[config.mk]
export PLATFORM = asap7
export DESIGN_NAME = change_dispenser
export DESIGN_NICKNAME = d
export VERILOG_FILES = /design/src/rtl/change_dispenser.sv
export SDC_FILE = /design/constraint.sdc
export NUM_CORES = 1
export LEC_CHECK = 0
export BUFFER_PORTS_ARGS = -buffer_cell BUFx2_ASAP7_75t_R
export CORE_MARGIN = 2
export CORE_UTILIZATION = 55
export CORNER = WC
export DETAILED_ROUTE_END_ITERATION = 6
export GPL_ROUTABILITY_DRIVEN = 0
export PLACE_DENSITY = 0.75
export SYNTH_ARGS = -nofsm -noshare
export SYNTH_HDL_FRONTEND = slang
export SYNTH_SLANG_ARGS = --single-unit
[constraint.sdc]
# times in ps, capacitances in fF
create_clock -name clk -period 626 [get_ports clk]
set_clock_uncertainty 20 [all_clocks]
set_input_delay 93.9 -clock clk [delete_from_list [all_inputs] [get_ports clk]]
set_output_delay 93.9 -clock clk [all_outputs]
set_load 1 [all_outputs]
[src/rtl/change_dispenser.sv]
// change_dispenser
//
// Pays out a change amount as a series of single coin-eject requests to the
// coin hopper, largest coin first. Keeps a 4-bit stock count per coin tube,
// falls back to smaller coins when a tube is empty, and reports any amount
// that cannot be paid.
//
// Optional feature macro: CHANGE_PENNY_EN
//    defined   -> a penny tube exists (code 4, stocked from STOCK_P)
//    undefined -> quarters, dimes and nickels only; code 4 is never issued
//
// Parameters:
//    STOCK_Q/D/N/P  coins loaded into each tube at reset and on refill (0-15)
//
// Ports:
//    clk          system clock, rising edge
//    reset        synchronous, active-high
//    load         start a payout (accepted only in IDLE)
//    change_in    amount to pay, cents 0-63
//    refill       reload every tube from the parameters (IDLE only, load wins)
//    eject_ack    hopper accepted the coin currently requested
//    eject_valid  a coin request is pending
//    eject_coin   1=nickel 2=dime 3=quarter 4=penny, 0 when no request
//    busy         high in every state except IDLE
//    done         one-cycle pulse at the end of a payout
//    short        payout ended with an unpaid remainder; held until next load
//    remaining    cents still owed
module change_dispenser #(
   parameter int unsigned STOCK_Q = 8,
   parameter int unsigned STOCK_D = 8,
   parameter int unsigned STOCK_N = 8,
   parameter int unsigned STOCK_P = 8
) (
   input  logic       clk,
   input  logic       reset,
   input  logic       load,
   input  logic [5:0] change_in,
   input  logic       refill,
   input  logic       eject_ack,
   output logic       eject_valid,
   output logic [2:0] eject_coin,
   output logic       busy,
   output logic       done,
   output logic       short,
   output logic [5:0] remaining
);

`ifdef CHANGE_PENNY_EN
   localparam int NUM_COINS = 4;
`else
   localparam int NUM_COINS = 3;
`endif

   // Tube index order is also the selection priority: quarter, dime,
   // nickel, penny. The penny entry is simply never reached when the
   // penny tube is not built.
   localparam logic [5:0] COIN_VALUE [4] = '{6'd25, 6'd10, 6'd5, 6'd1};
   localparam logic [2:0] COIN_CODE  [4] = '{3'd3, 3'd2, 3'd1, 3'd4};
   localparam logic [3:0] STOCK_INIT [4] = '{4'(STOCK_Q), 4'(STOCK_D),
                                             4'(STOCK_N), 4'(STOCK_P)};

   typedef enum logic [1:0] {
      IDLE   = 2'd0,
      SELECT = 2'd1,
      EJECT  = 2'd2,
      DONE   = 2'd3
   } state_t;

   state_t      state_reg;
   logic [5:0]  remaining_reg;
   logic [1:0]  coin_idx_reg;
   logic        eject_valid_reg;
   logic [2:0]  eject_coin_reg;
   logic        busy_reg;
   logic        done_reg;
   logic        short_reg;

   // All tube counters packed side by side, 4 bits per tube.
   logic [4*NUM_COINS-1:0] stock_flat;

   logic        pick_found;
   logic [1:0]  pick_idx;

   // Refill is only honoured while idle, and a simultaneous load takes
   // precedence.
   logic        refill_take;
   // Counts the coin the hopper just accepted.
   logic        coin_taken;

   assign refill_take = (state_reg == IDLE) && refill && !load;
   assign coin_taken  = (state_reg == EJECT) && eject_ack;

   // One counter per tube. Reset and refill both restore the parameter
   // value; an accepted coin decrements only its own tube, saturating at 0.
   generate
      for (genvar gi = 0; gi < NUM_COINS; gi++) begin : g_tube
         logic [3:0] stock_reg;

         always_ff @(posedge clk) begin
            if (reset || refill_take) begin
               stock_reg <= STOCK_INIT[gi];
            end else if (coin_taken && (coin_idx_reg == 2'(gi)) &&
                         (stock_reg != 4'd0)) begin
               stock_reg <= stock_reg - 4'd1;
            end
         end

         assign stock_flat[gi*4 +: 4] = stock_reg;
      end
   endgenerate

   // Largest coin that still fits the remainder and has stock left.
   always_comb begin
      pick_found = 1'b0;
      pick_idx   = 2'd0;
      for (int i = 0; i < NUM_COINS; i++) begin
         if (!pick_found && (stock_flat[i*4 +: 4] != 4'd0) &&
             (COIN_VALUE[i] <= remaining_reg)) begin
            pick_found = 1'b1;
            pick_idx   = 2'(i);
         end
      end
   end

   always_ff @(posedge clk) begin
      if (reset) begin
         state_reg       <= IDLE;
         remaining_reg   <= 6'd0;
         coin_idx_reg    <= 2'd0;
         eject_valid_reg <= 1'b0;
         eject_coin_reg  <= 3'd0;
         busy_reg        <= 1'b0;
         done_reg        <= 1'b0;
         short_reg       <= 1'b0;
      end else begin
         done_reg <= 1'b0;
         case (state_reg)
            IDLE: begin
               if (load) begin
                  remaining_reg <= change_in;
                  short_reg     <= 1'b0;
                  busy_reg      <= 1'b1;
                  state_reg     <= SELECT;
               end
            end

            SELECT: begin
               if (remaining_reg == 6'd0) begin
                  short_reg <= 1'b0;
                  done_reg  <= 1'b1;
                  state_reg <= DONE;
               end else if (!pick_found) begin
                  short_reg <= 1'b1;
                  done_reg  <= 1'b1;
                  state_reg <= DONE;
               end else begin
                  coin_idx_reg    <= pick_idx;
                  eject_valid_reg <= 1'b1;
                  eject_coin_reg  <= COIN_CODE[pick_idx];
                  state_reg       <= EJECT;
               end
            end

            EJECT: begin
               // Request stays stable until the hopper takes the coin.
               // The coin was chosen with value <= remainder, so no underflow.
               if (eject_ack) begin
                  remaining_reg   <= remaining_reg - COIN_VALUE[coin_idx_reg];
                  eject_valid_reg <= 1'b0;
                  eject_coin_reg  <= 3'd0;
                  state_reg       <= SELECT;
               end
            end

            DONE: begin
               busy_reg  <= 1'b0;
               state_reg <= IDLE;
            end

            default: begin
               state_reg <= IDLE;
            end
         endcase
      end
   end

   assign eject_valid = eject_valid_reg;
   assign eject_coin  = eject_coin_reg;
   assign busy        = busy_reg;
   assign done        = done_reg;
   assign short       = short_reg;
   assign remaining   = remaining_reg;

endmodule

==> impl_metrics.tcl, run 1 <==
set metrics [dict create \
    status "completed" \
    avgSynthCellArea_um2 0.123 \
    synth-seq-area-share_pct 31.7 \
    reg2reg_from "coin_idx_reg[1]" \
    p_per_area_nw_per_um2 3850 \
    swShare_pct 33.9 \
    die_w_um 10.8 \
    setup_viol 0 \
    clockRootBuffer "BUFx2" \
    startpoint_type "flip-flop" \
    drt_pre_antenna_iters 3 \
    h-tree-depth 1 \
    crit_path_end_kind "flip-flop" \
    clkTransAtPathRegs_ps 82 \
    p_sw_uw 35.9 \
    core_um2 43.7 \
    critical_path.max_stage_delay_ps 124 \
    synthCells 210 \
    ant_nets 0 \
    m2_length_um 178 \
    period_share_pct 88.9 \
    hold_viol 0 \
    grt_max_degree 18 \
    layout_setup_ws_ps 69.4 \
    drc 0 \
    wl_m3_um 270 \
    dp_slack_ps 88.1 \
    ys_seq_elements 28 \
    clock_sinks 28 \
    finalSetupTns_ps 0 \
    vias 1912 \
    hold_buffers 0 \
    fill_cells 251 \
    combinationalPowerShare_pct 34.9 \
    synth_flop_cell "DFFHQNx1" \
    grt_pass1_vias 1781 \
    fmax_mhz 1800 \
    fin_nets 233 \
    clock_latency_ps 82 \
    cp_num_buf_inv 2 \
    synth_area_um2 25.7 \
    areaGrowthSynthToFinish_pct 6.68 \
    fin_area_um2 27.5 \
    grt_pass1_wl_um 824 \
    post_drt_via_cell_ratio 7.16 \
    power.leakage_nw 335 \
    path_max_fanout 6 \
    whs_path_depth 2 \
    rows 24 \
    cts_max_path_buffers 2 \
    crit_required_ps 665 \
    top_layer "M5" \
    synth_most_common_cell "DFFHQNx1" \
    die_y_um 10.8 \
    min_to "eject_coin[1]" \
    hold_path.class "in2reg" \
    dieArea_um2 118 \
    power_frac_clock_pct 16.8 \
    initial_core_util_pct 58.9 \
    p_int_uw 69.6 \
    slowest_stage "DFFHQNx1" \
    yosys_warnings 1 \
    cp_data_arrival_time_ps 596 \
    crit_family "flip-flops" \
    netlist_top_cells_area "DFFHQNx1 (32%), AO21x1 (6.1%), AND2x2 (5.4%)" \
    reg2reg_slack_ps 69 \
    reg2regPathDepth 10 \
    synth_cell_types 34 \
    port_buffers 22 \
    synthDominantCellAreaShare_pct 31.7 \
    timing.slew.headroom_pct 39.9 \
    min_from "reset" \
    path_class "reg2reg" \
    largest_reg_flops 12 \
    globalRouteTotalUtil_pct 5.16 \
    io_pins 24 \
    power_uw 106 \
    dp_hpwl_um 410 \
    max_cap_viol_count 0 \
    cts_resized 0 \
    grt_setup_unrepaired "no" \
    cp_cell_sequence "INVx1 -> AND2x2 -> FAx1 -> INVx1 -> FAx1 -> XNOR2x2 -> XNOR2x2 -> OAI22x1 -> NAND2x1 -> OA211x2" \
    drv_slew 0 \
    numCtsBuffers 3 \
    diodes 0 \
    fin_util_pct 62.8 \
    wl_per_cell_um 1.92 \
    period_needed_ps 557 \
    drive_gt1_share_pct 37.0 \
    drt_wl_total_um 512 \
    netlist_top_cells_count "DFFHQNx1 (28), INVx1 (21), AO21x1 (18), AND2x2 (16), NAND2x1 (13)" \
    syn-num-nets 223 \
    worstMarginPinSlew_ps 192 \
    wl_m4_um 49 \
    synthArstFlopShare_pct 0 \
    rr_endpoint "remaining[4]" \
    cts_tree "done" \
    ir_worst_vdd_v 0.000909 \
    drt_iter0_markers 41 \
    placed_cell_area_um2 27.2 \
    overflow 0 \
    pwr-share-seq_pct 48.3 \
    postCtsSetupBuffers 0 \
    yosysTopAreaCell "DFFHQNx1" \
]
routing by layer:
layer	global-route usage, %	vias to the layer above
M1	-	732
M2	10.1	1046
M3	11.4	116
M4	2.12	18
M5	1.16	0
M6	0	0
M7	0	-
power by group through the flow:
| stage | Sequential (mW) | Combinational, mW | Clock, mW |
|---|---|---|---|
| floorplan | 0.0505 | 0.0353 | 0 |
| global placement | 0.0526 | 0.0363 | 0 |
| detailed placement | 0.0527 | 0.0369 | 0 |
| CTS | 0.0510 | 0.0370 | 0.0176 |
| global route | 0.0515 | 0.0387 | 0.0186 |
| finish | 0.0511 | 0.0370 | 0.0178 |
cells in the final DEF (no fill, tap or decap), types with 6 or more instances in the layout:
master	count
NOR2x1	9
INVx1	21
BUFx2	28
XNOR2x2	7
OA21x2	11
DFFHQNx1	28
AND3x1	12
AND4x1	6
OAI21x1	6
OA211x2	9
AO21x1	18
NAND2x1	13
AND2x2	16
through the flow:
step	instances	hold slack [ps]
6_report	267	15.2
5_1_grt	267	14.7
4_1_cts	267	16.3
3_5_place_dp	263	59.7
3_3_place_gp	263	56.0
2_1_floorplan	210	53.7
area by class of cell:
cell class	instances	area, um^2	area share [%]
Clock buffer	3	0.219	0.796
Clock inverter	1	0.0729	0.265
Inverter	22	0.977	3.56
Multi-Input combinational cell	139	14.8	53.8
Sequential cell	28	8.16	29.7
Tap cell	48	1.40	5.10
Tie cell	1	0.0437	0.159
Timing Repair Buffer	25	1.82	6.63
logic make-up after synthesis:
| logic type | Yosys count | synth area share (%) |
|---|---|---|
| flip-flops | 28 | 31.7 |
| buffers and inverters | 42 | 10.8 |
| XOR/XNOR | 7 | 4.36 |
| adder cells (fa/ha/maj) | 2 | 1.59 |
| other | 1 | 0.170 |
| AO/OA/AOI/OAI | 58 | 24.9 |
| AND/OR/NAND/NOR | 72 | 26.5 |
worst max path at each step:
stage | endpoint | depth (start not counted) | start | slack, ps
6_report | remaining[4] | 10 | coin_idx_reg[1] | 69
5_1_grt | remaining[4] | 10 | coin_idx_reg[1] | 48
4_1_cts | remaining[4] | 10 | coin_idx_reg[1] | 71
3_5_place_dp | remaining[4] | 10 | coin_idx_reg[1] | 88
3_3_place_gp | remaining[4] | 10 | coin_idx_reg[1] | 101
2_1_floorplan | remaining[4] | 11 | coin_idx_reg[1] | 67
No activity file was read; power rests on OpenSTA's default activity.
==> run 2, diff against run 1 <==
- PLACE_DENSITY: 0.75 -> default
- PLACE_DENSITY_LB_ADDON: default -> 0.05
==> impl_metrics.tcl, run 2 (synthesis gave the netlist of run 1 again) <==
set metrics [dict create \
    cts_max_path_buffers 2 \
    post_drt_via_cell_ratio 6.98 \
    clock_sinks 28 \
    grt_pass1_wl_um 825 \
    numCtsBuffers 3 \
    initial_core_util_pct 58.9 \
    path_class "reg2reg" \
    path_max_fanout 7 \
    drt_wl_total_um 519 \
    final_common_cell "BUFx2" \
    setup_viol 0 \
    status "completed" \
    ant_nets 0 \
    crit_required_ps 674 \
    cp_cell_sequence "AO21x1 -> AND2x2 -> FAx1 -> INVx1 -> FAx1 -> XNOR2x2 -> XNOR2x2 -> OAI22x1 -> NAND2x1 -> OA211x2" \
    grt_setup_unrepaired "no" \
    cts_resized 0 \
    overflow 0 \
    clock_latency_ps 80 \
    clockRootBuffer "BUFx2" \
    clkTransAtPathRegs_ps 77 \
    cp_data_arrival_time_ps 576 \
    reg2regPathDepth 10 \
    p_per_area_nw_per_um2 3870 \
    io_pins 24 \
    h-tree-depth 1 \
    mostFrequentLayoutCells "BUFx2 (29), DFFHQNx1 (28), INVx1 (21)" \
    drt_iter0_markers 62 \
    port_buffers 22 \
    dp_hpwl_um 405 \
    grt_pass1_vias 1711 \
    dieArea_um2 118 \
    rows 24 \
    fin_nets 234 \
    period_needed_ps 529 \
    die_w_um 10.8 \
    slowest_stage "DFFHQNx1" \
    postCtsSetupBuffers 0 \
    m2_usage_pct 11.0 \
    startpoint_type "flip-flop" \
    m3_usage_pct 10.6 \
    critical_path.max_stage_delay_ps 120 \
    whs_path_depth 2 \
    dp_slack_ps 106 \
    wl_per_cell_um 1.94 \
    fin_area_um2 27.6 \
    areaGrowthSynthToFinish_pct 7.14 \
    layout_setup_ws_ps 97.4 \
    grt_max_degree 16 \
    finalSetupTns_ps 0 \
    timing.slew.headroom_pct 54.1 \
    drc 0 \
    power.leakage_nw 337 \
    drv_slew 0 \
    core_um2 43.7 \
    crit_path_end_kind "flip-flop" \
    placed_cell_area_um2 27.3 \
    drt_pre_antenna_iters 3 \
    cts_tree "done" \
    ir_worst_vdd_v 0.00113 \
    die_y_um 10.8 \
    hold_path.class "in2reg" \
    globalRouteTotalUtil_pct 5.21 \
    grt-busiest-layer "M2" \
    period_share_pct 84.4 \
    max_cap_viol_count 0 \
    hold_buffers 0 \
    worstMarginPinSlew_ps 147 \
    vias 1871 \
    fill_cells 242 \
    hold_viol 0 \
    diodes 0 \
    largest_reg_flops 12 \
    m4_usage_pct 2.52 \
    area.sequential_um2 8.16 \
    fmax_mhz 1890 \
    drive_gt1_share_pct 37.3 \
    multi_input_area_um2 14.8 \
]
-- run 2: cell count changes in the layout (fill, tap and decap cells not counted) --
| cell | change |
|---|---|
| INVx3 | -1 |
| BUFx2 | +1 |
| BUFx4f | +1 |
-- run 2: worst max-delay path, delay by kind of cell, from the launching register on --
kind	cells	cell delay (ps)
xor+xnor	2	111
flops	1	120
fa+ha+maj	2	70
simple gates	2	58
buf+inv	1	30
compound gates	3	108
-- run 2: per-layer routing --
metal  part of all wire, %  vias up  wire length (um)
M1                       -      734                 -
M2                      36     1006               185
M3                      51      114               266
M4                      10       17                54
M5                     2.3        0                12
M6                       0        0                 0
M7                       0        -                 0
-- run 2: layout make-up --
cell class	instances	area share, %
multi-input cells	139	53.5
flip-flops and latches	28	29.6
repair buffers	26	6.87
well taps	48	5.07
inverters	22	3.54
clock buffers	4	1.22
tie cells	1	0.159
-- run 2: final timing paths --
kind | from | endpoint | slack (ps)
setup / recovery | remaining[0] | remaining[4] | 97
hold / removal | reset | eject_coin[1] | 21
setup reg to reg | remaining[0] | remaining[4] | 97
hold reg to reg | g_tube[0].stock_reg[3] | g_tube[0].stock_reg[3] | 57
-- run 2: per-stage QoR --
| stage | hold slack (ps) | power (mW) | util (%) | std cells |
|---|---|---|---|---|
| 6_report | 20.6 | 0.107 | 63.1 | 268 |
| 5_1_grt | 15.3 | 0.110 | 63.1 | 268 |
| 4_1_cts | 18.1 | 0.107 | 63.1 | 268 |
| 3_5_place_dp | 58.1 | 0.0893 | 62.3 | 264 |
| 3_3_place_gp | 57.2 | 0.0890 | 62.3 | 264 |
| 2_1_floorplan | 53.7 | 0.0857 | - | 210 |
-- run 2: power by group --
| group | switching [mW] | internal, mW | leakage (nW) | total (mW) |
|---|---|---|---|---|
| registers | 0.00407 | 0.0462 | 76.2 | 0.0503 |
| clock network | 0.0127 | 0.00616 | 4.71 | 0.0188 |
| logic | 0.0184 | 0.0189 | 256 | 0.0376 |
==> run 3, diff against run 2 <==
- clock period: 626 -> 519 ps (I/O delays scaled with it)
==> impl_metrics.tcl, run 3 (synthesis gave the netlist of run 1 again) <==
set metrics [dict create \
    p_per_area_nw_per_um2 4620 \
    globalRouteTotalUtil_pct 5.15 \
    overflow 0 \
    vias 1900 \
    grt_pass1_vias 1707 \
    wl_m3_um 257 \
    fmax_mhz 1910 \
    path_max_fanout 3 \
    setup_viol 1 \
    fin_util_pct 64.2 \
    clock_sinks 28 \
    grt_pass1_wl_um 815 \
    violations "negative setup slack" \
    startpoint_type "flip-flop" \
    drive_gt1_share_pct 39.4 \
    dp_hpwl_um 408 \
    worstMarginPinSlew_ps 148 \
    cp_data_arrival_time_ps 561 \
    drc 0 \
    cts_tree "done" \
    clock_latency_ps 77 \
    rows 24 \
    fin_nets 240 \
    timing.slew.headroom_pct 53.8 \
    period_needed_ps 523 \
    areaGrowthSynthToFinish_pct 9.00 \
    crit_path_end_kind "flip-flop" \
    hold_viol 0 \
    wl_per_cell_um 1.84 \
    post_drt_via_cell_ratio 6.93 \
    largest_reg_flops 12 \
    die_y_um 10.8 \
    dieArea_um2 118 \
    place_inst 268 \
    die_w_um 10.8 \
    drv_slew 0 \
    diodes 0 \
    core_um2 43.7 \
    cp_num_buf_inv 1 \
    m2_length_um 179 \
    mostFrequentLayoutCells "BUFx2 (33), DFFHQNx1 (27), INVx1 (21)" \
    fin_cells 274 \
    wl_m4_um 50 \
    initial_core_util_pct 58.9 \
    grt_setup_unrepaired "yes" \
    clkTransAtPathRegs_ps 75 \
    path_class "reg2reg" \
    final_common_cell "BUFx2" \
    finalSetupTns_ps -4.26 \
    port_buffers 22 \
    drt_pre_antenna_iters 2 \
    numCtsBuffers 3 \
    period_share_pct 101 \
    drt_wl_total_um 504 \
    h-tree-depth 1 \
    power_uw 130 \
    grt_max_degree 16 \
    power.leakage_nw 347 \
    layout_setup_ws_ps -4.26 \
    crit_family "flip-flops" \
    max_cap_viol_count 0 \
    ir_worst_vdd_v 0.00149 \
    crit_required_ps 557 \
    cp_cell_sequence "AO21x1 -> AND2x2 -> FAx1 -> INVx1 -> FAx1 -> XNOR2x2 -> XNOR2x2 -> OAI22x1 -> NAND2x1 -> OA211x2" \
    clockRootBuffer "BUFx2" \
    io_pins 24 \
    critical_path.max_stage_delay_ps 113 \
    hold_path.class "in2reg" \
    drt_iter0_markers 78 \
    status "finished with violations" \
    cts_max_path_buffers 2 \
    ant_nets 0 \
    slowest_stage "DFFHQNx2" \
]
-- run 3: cell count changes in the layout (fill, tap and decap cells not counted), sizes merged --
cell / previous run / this run
BUF: 30 / 36
-- run 3: area by class of cell --
type / count / area, um^2
Fill cell: 232 / 15.7
Multi-Input combinational cell: 139 / 14.8
Sequential cell: 28 / 8.18
Timing Repair Buffer: 32 / 2.36
Tap cell: 48 / 1.40
Inverter: 22 / 0.977
Clock buffer: 4 / 0.335
Tie cell: 1 / 0.0437
-- run 3: metal layers --
| metal | global-route usage [%] | vias to the layer above | part of all wire (%) |
|---|---|---|---|
| M1 | - | 745 | - |
| M2 | 10.7 | 1015 | 36 |
| M3 | 10.7 | 123 | 51 |
| M4 | 1.86 | 17 | 9.9 |
| M5 | 1.53 | 0 | 3.2 |
| M6 | 0 | 0 | 0 |
| M7 | 0 | - | 0 |
-- run 3: per-stage QoR --
step,setup slack [ps],instance area [um^2],hold slack (ps)
3_5_place_dp,4.70,27.6,58.5
2_1_floorplan,-28.8,25.8,53.7
4_1_cts,-1.44,28.1,5.04
6_report,-4.26,28.1,5.75
3_3_place_gp,13.3,27.6,57.2
5_1_grt,-18.3,28.1,3.83
-- run 3: repair_timing --
item,CTS,global route
setup buffers,2,0
setup endpoints to repair,1,1
gates resized for setup,1,0
endpoints found under the hold margin,0,0
hold buffers,0,0
pin swaps,1,0
-- run 3: path summary, 6_finish.rpt --
check	start	end	slack [ps]	cells past startpoint
setup / recovery	coin_idx_reg[1]	remaining[4]	-4	10
hold / removal	reset	eject_coin[1]	6	2
setup reg to reg	coin_idx_reg[1]	remaining[4]	-4	10
hold reg to reg	g_tube[0].stock_reg[3]	g_tube[0].stock_reg[3]	56	1
-- run 3: power by group --
part	internal, mW	switching (mW)
Clock	0.00743	0.0151
Sequential	0.0558	0.00419
Combinational	0.0239	0.0230
Total	0.0871	0.0423
